The PDK used here is ASAP7 with modified .lib files: the timing, capacitance and power values were changed, while the .lef, .gds and wire RC files are unchanged. All results below are for the modified .lib, and differ from what the original PDK gives.

## src/rtl/load_store_unit.sv

```systemverilog
// Data-memory access stage: one load/store at a time over a req/ack handshake, with
// byte-lane steering, load extension, timeout abort. Optional macro: LSU_MISALIGN_TRAP_EN.
module load_store_unit #(
  parameter int TIMEOUT_CYC = 16
) (
  input  logic        i_clk,
  input  logic        i_rst_n,
  input  logic        i_req_valid,
  output logic        o_req_ready,
  input  logic        i_req_we,
  input  logic [31:0] i_req_addr,
  input  logic [31:0] i_req_wdata,
  input  logic [1:0]  i_req_size,
  input  logic        i_req_signed,
  output logic        o_mem_req,
  output logic        o_mem_we,
  output logic [31:0] o_mem_addr,
  output logic [31:0] o_mem_wdata,
  output logic [3:0]  o_mem_be,
  input  logic        i_mem_ack,
  input  logic [31:0] i_mem_rdata,
  output logic        o_rd_valid,
  output logic [31:0] o_rd_data,
  output logic        o_stall,
  output logic        o_err
);
  localparam logic [1:0] S_IDLE   = 2'd0;
  localparam logic [1:0] S_ACCESS = 2'd1;
  localparam logic [1:0] S_DONE   = 2'd2;
  localparam logic [7:0] TO_LAST  = 8'(TIMEOUT_CYC - 1);

  logic [1:0]  r_state;
  logic [7:0]  r_cnt;
  logic [1:0]  r_size;
  logic [1:0]  r_off;
  logic        r_signed;
  logic        r_mem_req;
  logic        r_mem_we;
  logic [31:0] r_mem_addr;
  logic [31:0] r_mem_wdata;
  logic [3:0]  r_mem_be;
  logic        r_rd_valid;
  logic [31:0] r_rd_data;
  logic        r_err;

  logic [1:0]  w_off;
  logic [3:0]  w_be;
  logic        w_trap;
  logic [7:0]  w_byte;
  logic [15:0] w_half;
  logic [31:0] w_ld;

  // Offset is the size-aligned byte offset; misaligned low bits are dropped here.
  always_comb begin
    w_off = 2'b00;
    w_be  = 4'b1111;
    case (i_req_size)
      2'b00: begin
        w_off = i_req_addr[1:0];
        w_be  = 4'b0001 << i_req_addr[1:0];
      end
      2'b01: begin
        w_off = {i_req_addr[1], 1'b0};
        w_be  = 4'b0011 << {i_req_addr[1], 1'b0};
      end
      default: ;
    endcase
  end

`ifdef LSU_MISALIGN_TRAP_EN
  assign w_trap = ((i_req_size == 2'b01) && i_req_addr[0]) ||
                  (i_req_size[1] && (i_req_addr[1:0] != 2'b00));
`else
  assign w_trap = 1'b0;
`endif

  always_comb begin
    case (r_off)
      2'd0:    w_byte = i_mem_rdata[7:0];
      2'd1:    w_byte = i_mem_rdata[15:8];
      2'd2:    w_byte = i_mem_rdata[23:16];
      default: w_byte = i_mem_rdata[31:24];
    endcase
    w_half = r_off[1] ? i_mem_rdata[31:16] : i_mem_rdata[15:0];
    case (r_size)
      2'b00:   w_ld = {{24{r_signed & w_byte[7]}}, w_byte};
      2'b01:   w_ld = {{16{r_signed & w_half[15]}}, w_half};
      default: w_ld = i_mem_rdata;
    endcase
  end

  always_ff @(posedge i_clk or negedge i_rst_n) begin
    if (!i_rst_n) begin
      r_state     <= S_IDLE;
      r_cnt       <= '0;
      r_size      <= '0;
      r_off       <= '0;
      r_signed    <= 1'b0;
      r_mem_req   <= 1'b0;
      r_mem_we    <= 1'b0;
      r_mem_addr  <= '0;
      r_mem_wdata <= '0;
      r_mem_be    <= '0;
      r_rd_valid  <= 1'b0;
      r_rd_data   <= '0;
      r_err       <= 1'b0;
    end else begin
      r_rd_valid <= 1'b0;
      r_err      <= 1'b0;
      case (r_state)
        S_IDLE: if (i_req_valid) begin
          r_size   <= i_req_size;
          r_off    <= w_off;
          r_signed <= i_req_signed;
          r_cnt    <= '0;
          if (w_trap) begin
            r_state <= S_DONE;
            r_err   <= 1'b1;
          end else begin
            r_state     <= S_ACCESS;
            r_mem_req   <= 1'b1;
            r_mem_we    <= i_req_we;
            r_mem_addr  <= {i_req_addr[31:2], 2'b00};
            r_mem_wdata <= i_req_wdata << {w_off, 3'b000};
            r_mem_be    <= w_be;
          end
        end
        S_ACCESS: begin
          // An ack in the timeout cycle still completes normally.
          if (i_mem_ack) begin
            r_state    <= S_DONE;
            r_rd_valid <= 1'b1;
            if (!r_mem_we) r_rd_data <= w_ld;
            r_mem_req  <= 1'b0;
            r_mem_we   <= 1'b0;
            r_mem_be   <= '0;
          end else if (r_cnt == TO_LAST) begin
            r_state   <= S_IDLE;
            r_err     <= 1'b1;
            r_mem_req <= 1'b0;
            r_mem_we  <= 1'b0;
            r_mem_be  <= '0;
          end else begin
            r_cnt <= r_cnt + 8'd1;
          end
        end
        default: r_state <= S_IDLE;
      endcase
    end
  end

  assign o_req_ready = (r_state == S_IDLE);
  assign o_stall     = (r_state != S_IDLE);
  assign o_mem_req   = r_mem_req;
  assign o_mem_we    = r_mem_we;
  assign o_mem_addr  = r_mem_addr;
  assign o_mem_wdata = r_mem_wdata;
  assign o_mem_be    = r_mem_be;
  assign o_rd_valid  = r_rd_valid;
  assign o_rd_data   = r_rd_data;
  assign o_err       = r_err;
endmodule

```

## config.mk

```make
export PLATFORM = asap7
export DESIGN_NAME = load_store_unit
export DESIGN_NICKNAME = d
export VERILOG_FILES = /design/src/rtl/load_store_unit.sv
export SDC_FILE = /design/constraint.sdc
export NUM_CORES = 1
export LEC_CHECK = 0
export ABC_AREA = 0
export ABC_CLOCK_PERIOD_IN_PS = 360
export BC_NLDM_LIB_FILES = /design/modified/asap7sc7p5t_AO_RVT_FF_nldm_211120.lib /design/modified/asap7sc7p5t_INVBUF_RVT_FF_nldm_220122.lib /design/modified/asap7sc7p5t_OA_RVT_FF_nldm_211120.lib /design/modified/asap7sc7p5t_SIMPLE_RVT_FF_nldm_211120.lib /design/modified/asap7sc7p5t_SEQ_RVT_FF_nldm_220123.lib
export BUFFER_PORTS_ARGS = -buffer_cell BUFx2_ASAP7_75t_R
export CORE_ASPECT_RATIO = 2
export CORE_MARGIN = 1.2
export CORE_UTILIZATION = 40
export CORNER = BC
export DETAILED_ROUTE_END_ITERATION = 10
export PLACE_DENSITY_LB_ADDON = 0.15
export SKIP_LAST_GASP = 1
export SLEW_MARGIN = 15
export SYNTH_ARGS = -nofsm -noshare
export SYNTH_HDL_FRONTEND = slang
export SYNTH_SLANG_ARGS = --single-unit
```

## constraint.sdc

```tcl
# times in ps, capacitances in fF
create_clock -name i_clk -period 360 [get_ports i_clk]
set_input_delay 18 -clock i_clk [delete_from_list [all_inputs] [get_ports i_clk]]
set_output_delay 18 -clock i_clk [all_outputs]
set_load 1 [all_outputs]
```

## asap7_excerpts/config.mk

```make
# Excerpt of asap7/config.mk
# The design's config.mk overrides what is set with ?=.
export DONT_USE_CELLS          = *x1p*_ASAP7* *xp*_ASAP7*
export DONT_USE_CELLS          += SDF* ICG*
export IO_PLACER_H             ?= M4
export IO_PLACER_V             ?= M5
export PLACE_DENSITY ?= 0.60
export MIN_ROUTING_LAYER       ?= M2
export MIN_CLK_ROUTING_LAYER   ?= M4
export MAX_ROUTING_LAYER       ?= M7
```

## asap7_excerpts/tech.lef

```lef
# Excerpt of asap7/lef/asap7_tech_1x_201209.lef
LAYER M1
  TYPE ROUTING ;
  DIRECTION VERTICAL ;
  PITCH 0.036 ;
  WIDTH 0.018 ;
END M1
LAYER M2
  TYPE ROUTING ;
  DIRECTION HORIZONTAL ;
  WIDTH 0.018 ;
  PITCH 0.045 0.036 ;
END M2
LAYER M3
  TYPE ROUTING ;
  DIRECTION VERTICAL ;
  PITCH 0.036 ;
  WIDTH 0.018 ;
END M3
LAYER M4
  TYPE ROUTING ;
  DIRECTION HORIZONTAL ;
  PITCH 0.048 ;
  WIDTH 0.024 ;
END M4
LAYER M5
  TYPE ROUTING ;
  DIRECTION VERTICAL ;
  PITCH 0.048 ;
  WIDTH 0.024 ;
END M5
LAYER M6
  TYPE ROUTING ;
  DIRECTION HORIZONTAL ;
  PITCH 0.064 ;
  WIDTH 0.032 ;
END M6
LAYER M7
  TYPE ROUTING ;
  DIRECTION VERTICAL ;
  PITCH 0.064 ;
  WIDTH 0.032 ;
  TYPE ROUTING ;
  DIRECTION VERTICAL ;
END M7
# Excerpt of asap7/lef/asap7sc7p5t_28_R_1x_220121a.lef
SITE asap7sc7p5t
  CLASS CORE ;
  SIZE 0.054 BY 0.270 ;
END asap7sc7p5t
```

## asap7_excerpts/setRC.tcl

```tcl
# Excerpt of asap7/setRC.tcl
# kohm/um and fF/um, for estimates until the routed wires are extracted.
set_layer_rc -layer M2 -resistance 4.62311E-02 -capacitance 1.84542E-01
set_layer_rc -layer M3 -resistance 3.63251E-02 -capacitance 1.53955E-01
set_layer_rc -layer M4 -resistance 2.03083E-02 -capacitance 1.89434E-01
set_layer_rc -layer M5 -resistance 1.93005E-02 -capacitance 1.71593E-01
set_layer_rc -layer M6 -resistance 1.18619E-02 -capacitance 1.76146E-01
set_layer_rc -layer M7 -resistance 1.25311E-02 -capacitance 1.47030E-01
set_wire_rc -signal -resistance 3.23151E-02 -capacitance 1.73323E-01
set_wire_rc -clock -resistance 5.13971E-02 -capacitance 1.44549E-01
```

## asap7_excerpts/modified/cells.lib

```liberty
/* modified .lib: these are not the original PDK's values */
/* An excerpt, not the whole library; the values are the modified ones that the flow read. It holds,
   for a selection of cell families, the type with the most instances after synthesis (run 1). Some
   cells of the worst setup path after layout (run 1) are included. Some of that path's arcs have
   their delay table, with only the index points near the path's slews and loads. Of an arc's
   conditions, only those that set its delay on the path are kept. Further tables are examples, with
   their first few index points only. All files have the units and conditions of the first. Other
   cells, attributes and tables are omitted. */
/* /design/modified/asap7sc7p5t_AO_RVT_FF_nldm_211120.lib (modified) */
library (asap7sc7p5t_AO_RVT_FF_nldm_211120) {
  delay_model : table_lookup;
  capacitive_load_unit (1,ff);
  leakage_power_unit : "1pW";
  time_unit : "1ps";
  voltage_unit : "1V";
  nom_voltage : 0.77;
  lu_table_template (delay_template_7x7_x1) {
    variable_1 : input_net_transition;
    variable_2 : total_output_net_capacitance;
  }
  power_lut_template (power_template_7x7_x1) {
    variable_1 : input_transition_time;
    variable_2 : total_output_net_capacitance;
  }
  cell (AO21x1_ASAP7_75t_R) {
    area : 0.08748;
    leakage_power () {
      value : 70.533;
    }
    pin (Y) {
      direction : output;
      function : "(A1 * A2) + (B)";
      internal_power () {
        related_pin : "B";
        when : "(!A1 * !A2)";
        rise_power (power_template_7x7_x1) {
          index_1 ("5, 10");
          index_2 ("0.72, 1.44, 2.88");
          values ( \
            "0.125809, 0.131727, 0.13686", \
            "0.119768, 0.124638, 0.129951" \
          );
        }
      }
    }
    pin (A1) {
      direction : input;
      capacitance : 0.77501;
    }
    pin (A2) {
      direction : input;
      capacitance : 0.792716;
    }
    pin (B) {
      direction : input;
      capacitance : 0.793079;
    }
  }
  cell (AO221x1_ASAP7_75t_R) {
    area : 0.1458;
    pin (Y) {
      direction : output;
      function : "(A1 * A2) + (B1 * B2) + (C)";
      timing () {
        related_pin : "C";
        timing_sense : positive_unate;
        timing_type : combinational;
        when : "(A1 * !A2 * B1 * !B2)";
        cell_fall (delay_template_7x7_x1) {
          index_1 ("40, 80, 160");
          index_2 ("0.72, 1.44");
          values ( \
            "41.1859, 45.0121", \
            "49.6499, 53.6605", \
            "62.2032, 66.5071" \
          );
        }
      }
    }
    pin (A1) {
      direction : input;
      capacitance : 0.655498;
    }
    pin (A2) {
      direction : input;
      capacitance : 0.612765;
    }
    pin (B1) {
      direction : input;
      capacitance : 0.713044;
    }
    pin (B2) {
      direction : input;
      capacitance : 0.671983;
    }
    pin (C) {
      direction : input;
      capacitance : 0.668015;
    }
  }
}
/* /design/modified/asap7sc7p5t_INVBUF_RVT_FF_nldm_220122.lib (modified) */
library (asap7sc7p5t_INVBUF_RVT_FF_nldm_211120) {
  lu_table_template (delay_template_7x7_x1) {
    variable_1 : input_net_transition;
    variable_2 : total_output_net_capacitance;
  }
  cell (BUFx2_ASAP7_75t_R) {
    area : 0.0729;
    leakage_power () {
      value : 64.3642;
    }
    pin (Y) {
      direction : output;
      function : "A";
      timing () {
        related_pin : "A";
        timing_sense : positive_unate;
        timing_type : combinational;
        cell_fall (delay_template_7x7_x1) {
          index_1 ("5, 10, 20");
          index_2 ("1.44, 2.88, 5.76");
          values ( \
            "17.8155, 20.7553, 25.8299", \
            "19.9939, 22.936, 27.9716", \
            "24.1509, 27.1046, 32.1438" \
          );
        }
      }
    }
    pin (A) {
      direction : input;
      capacitance : 0.542419;
    }
  }
  cell (INVx1_ASAP7_75t_R) {
    area : 0.04374;
    leakage_power () {
      value : 26.7453;
    }
    pin (Y) {
      direction : output;
      function : "!A";
      timing () {
        related_pin : "A";
        timing_sense : negative_unate;
        timing_type : combinational;
        cell_fall (delay_template_7x7_x1) {
          index_1 ("40, 80, 160");
          index_2 ("2.88, 5.76");
          values ( \
            "17.5726, 25.6149", \
            "22.5797, 33.4893", \
            "28.8231, 43.0931" \
          );
        }
      }
    }
    pin (A) {
      direction : input;
      capacitance : 0.813622;
    }
  }
}
/* /design/modified/asap7sc7p5t_OA_RVT_FF_nldm_211120.lib (modified) */
library (asap7sc7p5t_OA_RVT_FF_nldm_211120) {
  lu_table_template (delay_template_7x7_x1) {
    variable_1 : input_net_transition;
    variable_2 : total_output_net_capacitance;
  }
  cell (OA21x2_ASAP7_75t_R) {
    area : 0.10206;
    leakage_power () {
      value : 69.8519;
    }
    pin (Y) {
      direction : output;
      function : "(A1 * B) + (A2 * B)";
    }
    pin (A1) {
      direction : input;
      capacitance : 0.760579;
    }
    pin (A2) {
      direction : input;
      capacitance : 0.797643;
    }
    pin (B) {
      direction : input;
      capacitance : 0.782675;
    }
  }
  cell (OA22x2_ASAP7_75t_R) {
    area : 0.1458;
    pin (Y) {
      direction : output;
      function : "(A1 * B1) + (A1 * B2) + (A2 * B1) + (A2 * B2)";
      timing () {
        related_pin : "B2";
        timing_sense : positive_unate;
        timing_type : combinational;
        when : "(A1 * A2 * !B1)";
        cell_fall (delay_template_7x7_x1) {
          index_1 ("5, 10, 20");
          index_2 ("1.44, 2.88");
          values ( \
            "16.5749, 18.7811", \
            "17.8019, 20.0138", \
            "20.5983, 22.7975" \
          );
        }
      }
    }
    pin (A1) {
      direction : input;
      capacitance : 0.751301;
    }
    pin (A2) {
      direction : input;
      capacitance : 0.798997;
    }
    pin (B1) {
      direction : input;
      capacitance : 0.69274;
    }
    pin (B2) {
      direction : input;
      capacitance : 0.760393;
    }
  }
}
/* /design/modified/asap7sc7p5t_SIMPLE_RVT_FF_nldm_211120.lib (modified) */
library (asap7sc7p5t_SIMPLE_RVT_FF_nldm_250407) {
  lu_table_template (delay_template_7x7) {
    variable_1 : input_net_transition;
    variable_2 : total_output_net_capacitance;
  }
  power_lut_template (power_template_7x7) {
    variable_1 : input_transition_time;
    variable_2 : total_output_net_capacitance;
  }
  cell (AND2x2_ASAP7_75t_R) {
    area : 0.08748;
    cell_leakage_power : 48.4364;
    leakage_power () {
      value : 48.4364;
    }
    pin (Y) {
      direction : output;
      function : "(A * B)";
      timing () {
        related_pin : "A";
        timing_sense : positive_unate;
        timing_type : combinational;
        cell_rise (delay_template_7x7) {
          index_1 ("5, 10, 20");
          index_2 ("1.44, 2.88, 5.76");
          values ( \
            "16.419, 19.2304, 24.0801", \
            "17.5149, 20.3236, 25.167", \
            "19.4708, 22.2944, 27.152" \
          );
        }
      }
      internal_power () {
        related_pin : "B";
        rise_power (power_template_7x7) {
          index_1 ("5, 10");
          index_2 ("1.44, 2.88");
          values ( \
            "0.612122, 0.632563", \
            "0.602867, 0.620734" \
          );
        }
      }
    }
    pin (A) {
      direction : input;
      capacitance : 0.661667;
    }
    pin (B) {
      direction : input;
      capacitance : 0.675103;
    }
  }
  cell (NAND2x1_ASAP7_75t_R) {
    area : 0.08748;
    cell_leakage_power : 62.0694;
    leakage_power () {
      value : 62.0694;
    }
    pin (Y) {
      direction : output;
      function : "(!A) + (!B)";
      timing () {
        related_pin : "A";
        timing_sense : negative_unate;
        timing_type : combinational;
        cell_rise (delay_template_7x7) {
          index_1 ("5, 10");
          index_2 ("0.72, 1.44, 2.88");
          values ( \
            "8.45288, 10.6353, 14.8777", \
            "10.2394, 12.4349, 16.7062" \
          );
        }
      }
    }
    pin (A) {
      direction : input;
      capacitance : 1.20846;
    }
    pin (B) {
      direction : input;
      capacitance : 1.21022;
    }
  }
  cell (NOR2x1_ASAP7_75t_R) {
    area : 0.08748;
    cell_leakage_power : 22.4777;
    leakage_power () {
      value : 22.4777;
    }
    pin (Y) {
      direction : output;
      function : "(!A * !B)";
      timing () {
        related_pin : "A";
        timing_sense : negative_unate;
        timing_type : combinational;
        cell_rise (delay_template_7x7) {
          index_1 ("5, 10");
          index_2 ("0.72, 1.44");
          values ( \
            "6.93307, 8.86336", \
            "8.1784, 10.1703" \
          );
        }
      }
    }
    pin (A) {
      direction : input;
      capacitance : 0.926024;
    }
    pin (B) {
      direction : input;
      capacitance : 0.938561;
    }
  }
  cell (OR3x1_ASAP7_75t_R) {
    area : 0.08748;
    cell_leakage_power : 33.4911;
    leakage_power () {
      value : 33.4911;
    }
    pin (Y) {
      direction : output;
      function : "(A) + (B) + (C)";
    }
    pin (A) {
      direction : input;
      capacitance : 0.581789;
    }
    pin (B) {
      direction : input;
      capacitance : 0.545736;
    }
    pin (C) {
      direction : input;
      capacitance : 0.575179;
    }
  }
  cell (OR4x2_ASAP7_75t_R) {
    area : 0.11664;
    pin (Y) {
      direction : output;
      function : "(A) + (B) + (C) + (D)";
      timing () {
        related_pin : "A";
        timing_sense : positive_unate;
        timing_type : combinational;
        cell_fall (delay_template_7x7) {
          index_1 ("20, 40");
          index_2 ("1.44, 2.88, 5.76");
          values ( \
            "49.5406, 54.6712, 62.9104", \
            "58.3743, 63.5153, 71.6941" \
          );
        }
      }
    }
    pin (A) {
      direction : input;
      capacitance : 0.584688;
    }
    pin (B) {
      direction : input;
      capacitance : 0.546433;
    }
    pin (C) {
      direction : input;
      capacitance : 0.544398;
    }
    pin (D) {
      direction : input;
      capacitance : 0.560446;
    }
  }
  cell (TIEHIx1_ASAP7_75t_R) {
    area : 0.04374;
    cell_leakage_power : 0.709174;
    leakage_power () {
      value : 0.709174;
    }
    pin (H) {
      direction : output;
      function : "1";
    }
  }
  cell (XOR2x2_ASAP7_75t_R) {
    area : 0.16038;
    cell_leakage_power : 94.632;
    leakage_power () {
      value : 94.632;
    }
    pin (Y) {
      direction : output;
      function : "(A * !B) + (!A * B)";
      timing () {
        related_pin : "A";
        timing_sense : non_unate;
        timing_type : combinational;
        cell_rise (delay_template_7x7) {
          index_1 ("5, 10, 20");
          index_2 ("1.44, 2.88, 5.76");
          values ( \
            "21.5932, 24.0099, 28.1238", \
            "22.9649, 25.3854, 29.4984", \
            "25.3503, 27.7729, 31.8885" \
          );
        }
      }
    }
    pin (A) {
      direction : input;
      capacitance : 0.826536;
    }
    pin (B) {
      direction : input;
      capacitance : 0.897844;
    }
  }
}
/* /design/modified/asap7sc7p5t_SEQ_RVT_FF_nldm_220123.lib (modified) */
library (asap7sc7p5t_SEQ_RVT_FF_nldm_220123) {
  lu_table_template (delay_template_7x7) {
    variable_1 : input_net_transition;
    variable_2 : total_output_net_capacitance;
  }
  power_lut_template (passive_power_template_7x1) {
    variable_1 : input_transition_time;
  }
  cell (DFFASRHQNx1_ASAP7_75t_R) {
    area : 0.37908;
    leakage_power () {
      value : 101.056;
    }
    pin (QN) {
      direction : output;
      function : "IQN";
      timing () {
        related_pin : "CLK";
        timing_sense : non_unate;
        timing_type : rising_edge;
        cell_rise (delay_template_7x7) {
          index_1 ("10, 20");
          index_2 ("5.76, 11.52");
          values ( \
            "92.015, 118.415", \
            "96.3522, 122.742" \
          );
        }
      }
    }
    pin (CLK) {
      direction : input;
      capacitance : 0.457868;
      internal_power () {
        when : "(!D * !RESETN * !SETN * !QN)";
        rise_power (passive_power_template_7x1) {
          index_1 ("5, 10");
          values ( \
            "0.36795, 0.362626" \
          );
        }
      }
    }
    pin (D) {
      direction : input;
      capacitance : 0.56732;
    }
    pin (RESETN) {
      direction : input;
      capacitance : 0.730647;
    }
    pin (SETN) {
      direction : input;
      capacitance : 1.05966;
    }
    ff (IQN,IQNN) {
      clear : "!SETN";
      clocked_on : "CLK";
      next_state : "!D";
      preset : "!RESETN";
    }
  }
}
```

Results with the modified .lib:
# After elaboration in Yosys (flattened, before gate mapping)
# Index checks and enable logic that the tools add are counted.
# op_classes
addsub	1
n_eq_ne	10
n_shift	3
mux	28
n_bitwise	3
reduce_logical	11
# ops
op	count
32-bit case mux with 2 select lines	1
32-bit by 5-bit << shifter with 32-bit output	1
8-bit 2-to-1 mux	3
8-bit case mux with 3 select lines	1
16-bit 2-to-1 mux	1
4-bit case mux with 2 select lines	2
8-bit case mux with 2 select lines	1
4-bit 2-to-1 mux	3
1-bit 2-to-1 mux	9
8-bit by 1-bit adder with 8-bit output, second input constant	1
2-bit by 1-bit == test with 1-bit output, second input constant	4
8-bit by 4-bit == test with 1-bit output, second input constant	1
2-bit logical NOT	4
2-bit case mux with 2 select lines	2
2-bit 2-to-1 mux	3
2-bit != test, second input constant	3
3-bit AND reduction	2
1-bit case mux with 2 select lines	2
2-bit AND reduction	2
4-bit AND reduction	1
2-bit nonzero test	2
1-bit by 2-bit << shifter with 4-bit output, first input constant	1
2-bit by 2-bit << shifter with 4-bit output, first input constant	1
3-bit != test, second input constant	1
3 further kinds	4
# totals
ff_bits	117
in_bits	104
output_inout_bits	106
word_cells	69

# Depth between registers and ports, before layout
# Gate-level depths: netlist (run 1).
# logic_depth
depth_word	4
mapped_depth	8
mapped_depth_nobuf	5

# Worst setup path before layout (run 1)
# OpenSTA, ideal clock, no wires.
# synth_path
path_type	register to register
start	register r_cnt[0]
end	register r_cnt[1]
setup_time_ps	23.8
arrival_ps	295.1
required_time_ps	336.2
slack_ps	41.2
path_stages_with_launch	7
n_path_buf	1
synth_period_minus_slack_ps	318.8
path_cell_list	DFFASRHQNx1 -> OR4x2 -> OR4x1 -> AO21x1 -> BUFx6f -> AOI21x1 -> AO21x2
# synth_via
elab_chain_cells	4
word_cells_on_any_way	7
cone_classes	add/sub (1); eq/ne (2); mux (3); reduce/logical (1)
# synth_lines
item	line	rtl
start: declaration	33	logic [7:0] r_cnt;
start signal: assignment	144	r_cnt <= r_cnt + 8'd1;
8-bit by 1-bit adder with 8-bit output	144	
8-bit 2-to-1 mux	137	end else if (r_cnt == TO_LAST) begin
8-bit 2-to-1 mux	130	if (i_mem_ack) begin
8-bit case mux with 2 select lines	110	case (r_state)
# Several ways; a longest one is shown, not always the timed one. The select of a mux whose other input is x is not followed.
# A chain may end at the register's enable or synchronous reset.

# Worst setup path after layout (run 1)
# layout_path
start	register r_state[1]
end	register r_rd_data[5] (netlist: o_rd_data[5])
# layout_via
elab_chain_cells	2
# layout_lines
item	line	rtl
start: declaration	32	logic [1:0] r_state;
start signal: assignment	94	r_state <= S_IDLE;
start signal: assignment	117	r_state <= S_DONE;
start signal: assignment	120	r_state <= S_ACCESS;
2-bit by 1-bit == test with 1-bit output	110	
3-bit AND reduction (no line)	--	
end signal: assignment	133	if (!r_mem_we) r_rd_data <= w_ld;
end: declaration	43	logic [31:0] r_rd_data;
# No other way between the ends.

# Cells and area after synthesis (run 1), for the excerpt's cell types
# synth_cells_by_type
cell	count	total_area_um2
INVx1	124	5.424
DFFASRHQNx1	117	44.352
AND2x2	94	8.223
AO21x1	80	6.998
BUFx2	41	2.989
OR3x1	29	2.537
NOR2x1	14	1.225
NAND2x1	11	0.962
AO221x1	10	1.458
OA21x2	8	0.816
OA22x2	4	0.583
XOR2x2	1	0.160
OR4x2	1	0.117
TIEHIx1	1	0.044
other types (20)	117	13.938
total	652	89.827

# Cell delays on the worst setup path of the routed design (run 1)
# Extracted parasitics: loads include the wires, and delays are computed at the effective capacitance, not at the whole load.
# layout_path_start
path_type	register to register
launch_clock_arrival_ps	82.2
# layout_path_arcs
cell	arc	edges	input_wire_delay_ps	in_slew_ps	output_load_fF	cell_delay_ps
DFFASRHQNx1	CLK->QN	rise->rise	0.0	13.9	8.11	103.9
INVx1	A->Y	rise->fall	1.0	94.7	3.45	25.8
OR4x2	A->Y	fall->fall	0.4	35.1	1.55	56.6
BUFx6f	A->Y	fall->fall	0.2	21.0	40.05	29.4
AO221x1	C->Y	fall->fall	26.4	97.2	0.56	51.4
BUFx2	A->Y	fall->fall	0.0	14.1	0.83	20.4
OA22x2	B2->Y	fall->fall	0.1	7.4	0.58	15.8
BUFx2	A->Y	fall->fall	0.0	6.4	0.69	16.9
# layout_path_end
arrival_ps	430.6
required_time_ps	435.8
slack_ps	5.2

Results with the modified .lib:
==> results of run 1 <==
[logic make-up after synthesis]
logic type / share of synthesized area [%]
compound gates: 21.6
buf+inv: 9.85
xor+xnor: 0.179
other cells: 0.0974
flops: 49.4
simple gates: 18.9
[registers in the layout, indices dropped and copies added, names as in the netlist]
register / count
o_mem_wdata: 32
o_rd_data: 32
o_mem_addr: 30
r_cnt: 8
o_mem_be: 4
r_off: 2
r_size: 2
r_state: 2
o_err: 1
o_mem_req: 1
o_mem_we: 1
o_rd_valid: 1
r_signed: 1
[layer usage]
| layer | routed length (um) | vias up | part of all wire (%) | GRT usage, % |
|---|---|---|---|---|
| M7 | 0 | - | 0 | 0 |
| M6 | 0 | 0 | 0 | 0 |
| M5 | 132 | 0 | 4.9 | 3.29 |
| M4 | 279 | 116 | 10 | 4.92 |
| M3 | 1460 | 512 | 54 | 23.6 |
| M2 | 805 | 4534 | 30 | 18.4 |
| M1 | - | 3264 | - | - |
[layout by cell type, fill, tap and decap left out, drive strengths merged, types with 4 or more instances in the layout]
cell type / synthesis / routed
AO21: 82 / 82
AOI21: 12 / 12
NAND2: 11 / 11
OA22: 4 / 4
AND2: 94 / 94
AO32: 12 / 12
AO22: 14 / 14
OA211: 4 / 4
OR4: 4 / 4
AND3: 29 / 29
TIEHI: 1 / 117
BUF: 45 / 543
DFFASRHQN: 117 / 117
OR3: 30 / 30
AO222: 9 / 9
OA21: 8 / 8
NOR2: 14 / 14
AOI22: 15 / 15
INV: 124 / 129
AO221: 11 / 11
[critical path, cell delays in order (launching register included)]
cell and delay, ps:
DFFASRHQNx1 104, INVx1 26, OR4x2 57, BUFx6f 29, AO221x1 51, BUFx2 20
OA22x2 16, BUFx2 17
[per-stage QoR]
stage | power [W] | cell area (um^2) | cells | worst slack, ps | util (%)
global route | 0.00277 | 140 | 1426 | 3.23 | 63.8
finish | 0.00267 | 140 | 1426 | 5.21 | 63.8
floorplan | 0.00168 | 94.9 | 769 | 41.2 | -
detailed placement | 0.00201 | 113 | 1109 | 46.2 | 51.8
global placement | 0.00201 | 113 | 1109 | 46.5 | 51.8
CTS | 0.00267 | 136 | 1370 | 18.4 | 62.0
[worst min path at each step]
stage | slack, ps | end
floorplan | -9 | o_err$_DFF_PN0_
global placement | 40 | r_off[1]$_DFFE_PN0P_
detailed placement | 41 | r_state[1]$_DFFE_PN0P_
CTS | -26 | o_rd_data[16]$_DFFE_PN0P_
global route | 0.3 | o_rd_data[0]$_DFFE_PN0P_
finish | 4 | o_mem_we$_DFFE_PN0P_
[power by group]
group / internal, W / leakage, nW / switching (W)
sequential: 0.000799 / 7.00 / 0.000103
clock: 0.000353 / 3.74 / 0.000195
combinational: 0.000641 / 36.6 / 0.000584
[layout make-up]
cell class | count | area [um^2] | area share (%)
Clock buffer | 26 | 5.13 | 3.67
Clock inverter | 5 | 0.306 | 0.219
Inverter | 124 | 5.42 | 3.88
Multi-Input combinational cell | 364 | 36.6 | 26.2
Sequential cell | 117 | 44.4 | 31.7
Tap cell | 154 | 4.49 | 3.21
Tie cell | 119 | 5.21 | 3.72
Timing Repair Buffer | 517 | 38.2 | 27.4
[what timing repair did]
| action | 4_1_cts | 5_1_grt |
|---|---|---|
| endpoints found under the hold margin | 166 | 35 |
| gates resized for setup | 0 | 0 |
| hold buffers | 230 | 56 |
==> flow_summary.toml, run 1 <==
[status]
status = "finished clean"

[floorplan]
die_area_um2 = 307
boundaryPins = 210
core_um2 = 219
die_w_um = 13.0
fp-row-count = 77
start_util_pct = 41.0
die_y_um = 23.6

[clock_tree]
cts_tree = "done"
htree_levels = 4
insertion_delay_ps = 82
cts_buffers = 17
cts-root-buf = "BUFx4"
postCtsSetupBuffers = 0
cts.sinks = 117
path_clk_slew_ps = 14
cts_buffer_depth = 2

[logic_synthesis]
yosys_warnings = 1
synth_top_area_share_pct = 49.4
yosysUniqueCellTypes = 34
synth.largest_area_cell = "DFFASRHQNx1"
synth.ff_latch_count = 117
syn_area_um2 = 89.8
synth_area_leaders = "DFFASRHQNx1 49%, AND2x2 9.2%, AO21x1 7.8%, INVx1 6.0%, BUFx2 3.3%"
syn-instance-count = 652
synth_area_per_cell_um2 = 0.138
synth_commonest_cells = "124 x INVx1, 117 x DFFASRHQNx1, 94 x AND2x2"
async_flop_share_pct = 100
yosysSeqAreaShare_pct = 49.4
synth_ff_type = "DFFASRHQNx1"
synth.most_common_cell = "INVx1"

[placed_design]
port_buffers = 207
hpwl_mm = 1.90
place.gp.congestion = 0.544

[finish]
area_growth_pct = 55.6
final_nets = 1364
diodes = 0
drive_gt1_share_pct = 53.3
fillerInstances = 1200

[global_route]
grt_usage_pct = 10.4
grt_pass1_vias = 7990
grt_overflow = 0
grt_start_max_net_pins = 58
grt_pass1_wl_mm = 4.02

[timing]
slew_viol_final = 0
hold_viol = 0
worst_slew_pin_slew_ps = 210
slew_headroom_pct = 34.4
holdWs_ps = 4.19
fin_crit_sh_pct = 98.6
setup_viol = 0
grt_setup_unrepaired = "false"
finalSetupTns_ps = 0
fin_crit_ps = 355
fin_worst_skew_ps = 4.19
fmax_mhz = 2820

[drt]
via_per_inst = 5.91
drcViolationCount = 0
detail-route-antenna-nets = 0
wl_per_cell_um = 1.88
drt_iter0_drc = 154
drtPass1Iterations = 3
wirelength_mm = 2.67
num_vias = 8426

[setup_path]
cp_max_fo = 34
critPathCaptureType = "register"
startpoint = "r_state[1]$_DFFE_PN0P_"
r2r_setup_slack_ps = 5
r2r_end = "o_rd_data[5]$_DFFE_PN0P_"
crit_end = "o_rd_data[5]$_DFFE_PN0P_"
required_ps = 436
r2r_cells = 7
startpoint_type = "register"
rr_startpoint = "r_state[1]$_DFFE_PN0P_"
critPathKind = "reg -> reg"
crit_arrival_ps = 431

[hold_path]
hold_class = "in -> reg"
hp-start = "i_req_we"
hold_depth = 5

[power_and_ir_drop]
power-per-cell-area_mw_per_mm2 = 19100
p_leak_nw = 47.3
vdd_drop_max_v = 0.00884

[flow_run]
cap_violations = 0
Power figures use the tool's default switching activity.
==> inputs of run 2 (changes only) <==
BUFFER_PORTS_ARGS = default   (was -buffer_cell BUFx2_ASAP7_75t_R)
DONT_BUFFER_PORTS = 1   (was default)
PLACE_DENSITY_LB_ADDON = default   (was 0.15)
Results with the modified .lib:
==> run 2 against run 1 <==
Net effect:
- the run now ends with negative hold slack, max-slew violations unresolved
- total power is 2.4% lower
- global-route usage is 0.50 points lower
- sequential share of layout area is 2.2 points higher
- sequential cell count stayed put
- combinational power is 3% lower
- setup slack better by 7.2 ps
- core utilization is 4.1 points lower
- largest cell class unchanged
- register-to-register slack better by 7 ps
==> flow_summary.toml, run 2 (same netlist as run 1, synthesis figures left out) <==
[status]
status = "finished, violations left"
violations = "negative hold slack, max-slew violations"

[timing]
worst_slew_pin_slew_ps = 357
fmax_mhz = 2880
setup_viol = 0
fin_worst_skew_ps = 7.17
slew_headroom_pct = -11.7
hold_viol = 10
finalSetupTns_ps = 0
fin_ws_ps = 12.4
slew_viol_final = 40
grt_setup_unrepaired = "false"
fin_crit_sh_pct = 96.6
holdWs_ps = -6.65
fin_crit_ps = 348

[clock_tree]
htree_levels = 4
cts_tree = "done"
postCtsSetupBuffers = 0
holdBufCountCts = 190
cts_buffer_depth = 2
cts_buffers = 17
cts.sinks = 117
path_clk_slew_ps = 14
cts-root-buf = "BUFx4"
insertion_delay_ps = 85

[power_and_ir_drop]
vdd_drop_max_v = 0.00819
power_frac_comb_pct = 45.4
p_sw_w = 0.000875
pwr-share-seq_pct = 34.5
power-per-cell-area_mw_per_mm2 = 20000
swShare_pct = 33.5
p_leak_nw = 43.6
pwr-share-clk_pct = 20.1
power.internal_w = 0.00173

[finish]
fillerInstances = 1110
multi_input_area_um2 = 36.6
drive_gt1_share_pct = 48.3
seq_area_um2 = 44.4
final_cell_mix = "374 x BUFx2, 124 x INVx1, 117 x DFFASRHQNx1, 117 x TIEHIx1, 94 x AND2x2"
design_area_um2 = 131
area_growth_pct = 45.5
diodes = 0
layout_commonest_cell = "BUFx2"
utilization_pct = 59.7
final_nets = 1242

[setup_path]
r2r_end = "o_rd_data[6]$_DFFE_PN0P_"
critPathKind = "reg -> reg"
crit_buf_inv = 5
cp_slowest_cell = "DFFASRHQNx1"
slowest_delay_ps = 76
rr_startpoint = "r_state[0]$_DFFE_PN0P_"
path_delay_family = "buffers and inverters"
required_ps = 421
crit_chain = "INVx1 -> AND2x2 -> AND3x1 -> BUFx3 -> OA21x2 -> BUFx2 -> AO32x1 -> BUFx2 -> BUFx2"
startpoint_type = "register"
r2r_setup_slack_ps = 12
crit_path_frequent_cell = "BUFx2"
cp_max_fo = 13
critPathCaptureType = "register"
r2r_cells = 9
crit_arrival_ps = 408

[global_route]
grt_overflow = 0
grt_pass1_wl_mm = 3.77
grt_pass1_vias = 7128
grt_start_max_net_pins = 118
grt_usage_pct = 9.86

[floorplan]
die_y_um = 23.6
boundaryPins = 210
start_util_pct = 41.0
core_um2 = 219
die_w_um = 13.0
fp-row-count = 77
die_area_um2 = 307

[placed_design]
post_dp_cell_area_um2 = 98.1
port_buffers = 0
place.gp.congestion = 0.551
hpwl_mm = 1.84
place_ws_ps = 29.6

[drt]
wl_per_cell_um = 2.07
wirelength_mm = 2.70
drt_iter0_drc = 108
drcViolationCount = 0
via_per_inst = 6.23
num_vias = 8130
drtPass1Iterations = 4
detail-route-antenna-nets = 0

[hold_path]
hold_class = "in -> async"

[flow_run]
cap_violations = 0
run 2: worst max path at each step:
stage	start	endpoint	slack (ps)	depth (start not counted)
finish	r_state[0]$_DFFE_PN0P_	o_rd_data[6]$_DFFE_PN0P_	12	9
global route	r_state[0]$_DFFE_PN0P_	o_rd_data[6]$_DFFE_PN0P_	7	9
CTS	r_cnt[3]$_DFFE_PN0P_	r_cnt[1]$_DFFE_PN0P_	28	5
detailed placement	r_cnt[3]$_DFFE_PN0P_	r_cnt[1]$_DFFE_PN0P_	30	5
global placement	r_cnt[3]$_DFFE_PN0P_	r_cnt[1]$_DFFE_PN0P_	33	5
floorplan	r_cnt[0]$_DFFE_PN0P_	r_cnt[1]$_DFFE_PN0P_	41	6
run 2: area by class of cell:
type | instances | share of cell area (%)
Sequential cell | 117 | 33.9
Multi-Input combinational cell | 364 | 28.0
Timing Repair Buffer | 395 | 22.6
Inverter | 124 | 4.15
Tie cell | 119 | 3.98
Clock buffer | 25 | 3.67
Tap cell | 154 | 3.44
Clock inverter | 6 | 0.279
run 2: through the flow:
stage,total power [W],std cells
2_1_floorplan,0.00168,769
3_3_place_gp,0.00179,899
3_5_place_dp,0.00180,899
4_1_cts,0.00249,1120
5_1_grt,0.00269,1304
6_report,0.00261,1304
run 2: worst min-delay path: cells and delay by family:
kind     cells  cell delay [ps]
buf+inv      5              103
run 2: power groups by stage:
stage | combinational (W) | clock (W) | sequential [W]
floorplan | 0.000786 | 0 | 0.000897
global placement | 0.000882 | 0 | 0.000908
detailed placement | 0.000893 | 0 | 0.000910
CTS | 0.00106 | 0.000528 | 0.000899
global route | 0.00124 | 0.000546 | 0.000909
finish | 0.00119 | 0.000524 | 0.000901
run 2: routing by layer:
layer / routed length (um) / up-vias / GRT usage [%]
M7: 0 / - / 0
M4: 328 / 141 / 5.47
M1: - / 3020 / -
M2: 737 / 4309 / 15.8
M5: 134 / 0 / 3.95
M3: 1500 / 660 / 22.6
M6: 0 / 0 / 0
==> inputs of run 3 (changes only) <==
CORE_ASPECT_RATIO = 1.25   (was 2)
CTS_CLUSTER_SIZE = 28   (was default)
SETUP_SLACK_MARGIN = 30.0   (was default)
Results with the modified .lib:
==> run 3 against run 2 <==
Net effect:
- the flow now finishes without violations
- global-route usage is 0.50 points lower
- critical path depth is 4 lower
- clock skew is 2.9 ps lower
- register-to-register slack better by 25 ps
- sequential cell count stayed put
- routed wire length is 5.1% lower
- sequential power hardly changed
- non-clock buffer count is 11 lower
- setup slack better by 25 ps
- via count is 0.31% lower
- critical endpoint is now r_cnt[2]$_DFFE_PN0P_
==> flow_summary.toml, run 3 (same netlist as run 1, synthesis figures left out) <==
[status]
status = "finished clean"

[global_route]
grt_overflow = 0
grt_usage_pct = 9.36
grt_pass1_wl_mm = 3.59
grt_pass1_vias = 6948
grt_start_max_net_pins = 118

[setup_path]
r2r_setup_slack_ps = 37
cp_max_fo = 7
slowest_delay_ps = 84
crit_arrival_ps = 384
startpoint_type = "register"
critPathKind = "reg -> reg"
crit_path_frequent_cell = "AO21x2"
rr_startpoint = "r_cnt[2]$_DFFE_PN0P_"
r2r_end = "r_cnt[2]$_DFFE_PN0P_"
critPathCaptureType = "register"
crit_chain = "OR4x2 -> OR4x1 -> AO21x2 -> AOI21x1 -> AO21x2"
cp_slowest_cell = "DFFASRHQNx1"
required_ps = 421
r2r_cells = 5

[timing]
worst_slew_pin_slew_ps = 214
slew_viol_final = 0
fin_crit_sh_pct = 89.7
fmax_mhz = 3100
hold_viol = 0
fin_crit_ps = 323
setup_viol = 0
grt_setup_unrepaired = "false"
finalSetupTns_ps = 0
fin_worst_skew_ps = 4.24
slew_headroom_pct = 33.1

[floorplan]
die_y_um = 19.2
core_um2 = 220
die_area_um2 = 303
start_util_pct = 40.9
fp-row-count = 61
boundaryPins = 210
die_w_um = 15.8

[placed_design]
place.gp.congestion = 0.586
port_buffers = 0
hpwl_mm = 1.67

[power_and_ir_drop]
swShare_pct = 33.2
p_total_w = 0.00260
pwr-share-clk_pct = 21.2
power.internal_w = 0.00174
p_sw_w = 0.000861
p_leak_nw = 43.3
vdd_drop_max_v = 0.00582
pwr-share-seq_pct = 34.8
power-per-cell-area_mw_per_mm2 = 20100
power_frac_comb_pct = 44.0

[clock_tree]
htree_levels = 4
cts_buffer_depth = 2
cts-root-buf = "BUFx4"
path_clk_slew_ps = 15
cts_buffers = 17
postCtsSetupBuffers = 0
insertion_delay_ps = 81
cts.sinks = 117
cts_tree = "done"

[drt]
via_per_inst = 6.42
drt_iter0_drc = 197
drcViolationCount = 0
wl_per_cell_um = 2.03
m4WireLength_um = 336
wl_m3_mm = 1.32
drtPass1Iterations = 4
detail-route-antenna-nets = 0
wl_m2_um = 792
wirelength_mm = 2.56
num_vias = 8105

[finish]
final_nets = 1231
final_cell_mix = "364 x BUFx2, 124 x INVx1, 117 x DFFASRHQNx1, 117 x TIEHIx1, 93 x AND2x2"
diodes = 0
layout_commonest_cell = "BUFx2"
drive_gt1_share_pct = 48.1
utilization_pct = 58.9
area_growth_pct = 44.1

[flow_run]
cap_violations = 0

[hold_path]
hold_class = "in -> async"
run 3: cell types whose count changed in the layout (fill, tap and decap cells not counted), moves of 2 or more:
cell | before | now
BUFx2 | 374 | 364
BUFx8 | 4 | 6
INVx2 | 5 | 0
INVx3 | 1 | 4
run 3: cell type report:
cell class,instances,area (um^2)
clock inverters,4,0.292
multi-input cells,364,36.7
repair buffers,384,28.7
fillers,1073,90.3
flip-flops and latches,117,44.4
clock buffers,28,5.22
well taps,122,3.56
tie cells,119,5.21
inverters,124,5.42
run 3: critical path, delay by kind of cell (launching register included):
kind | cells | cell delay, ps
compound gates | 3 | 92
flops | 1 | 84
simple gates | 2 | 126
run 3: worst max path at each step:
stage	from	endpoint	slack, ps	cells after the start
floorplan	r_cnt[0]$_DFFE_PN0P_	r_cnt[1]$_DFFE_PN0P_	41	6
global placement	r_cnt[2]$_DFFE_PN0P_	r_cnt[2]$_DFFE_PN0P_	32	5
detailed placement	r_cnt[2]$_DFFE_PN0P_	r_cnt[2]$_DFFE_PN0P_	29	5
CTS	r_state[1]$_DFFE_PN0P_	o_mem_wdata[19]$_DFFE_PN0P_	37	5
global route	r_cnt[2]$_DFFE_PN0P_	r_cnt[2]$_DFFE_PN0P_	32	5
finish	r_cnt[2]$_DFFE_PN0P_	r_cnt[2]$_DFFE_PN0P_	37	5
run 3: power groups by stage:
stage / logic, W / registers, W / clock network, W
after floorplan: 0.000786 / 0.000897 / 0
after global placement: 0.000872 / 0.000913 / 0
after detailed placement: 0.000880 / 0.000914 / 0
after CTS: 0.00104 / 0.000903 / 0.000555
after global routing: 0.00120 / 0.000915 / 0.000573
final: 0.00114 / 0.000904 / 0.000550
run 3: repair_timing:
action | in CTS | in global routing
hold buffers | 181 | 182
endpoints found under the hold margin | 231 | 92
endpoints found under the setup margin | 2 | 8
run 3: stage by stage:
stage                     instance area (um^2)  instances  hold slack (ps)  worst slack (ps)
final                                      129       1262             1.33              37.0
after global routing                       129       1262           0.0506              31.9
after global placement                    97.2        867            -4.03              32.3
after detailed placement                  97.2        867            -3.94              29.1
after floorplan                           94.9        769            -9.05              41.2
after CTS                                  116       1080            -63.6              37.4
run 3: per-layer routing:
| metal | part of all wire, % | up-vias | GRT usage [%] |
|---|---|---|---|
| M1 | - | 2999 | - |
| M2 | 31 | 4312 | 17.9 |
| M3 | 52 | 674 | 19.7 |
| M4 | 13 | 120 | 5.38 |
| M5 | 4.4 | 0 | 2.94 |
| M6 | 0 | 0 | 0 |
| M7 | 0 | - | 0 |
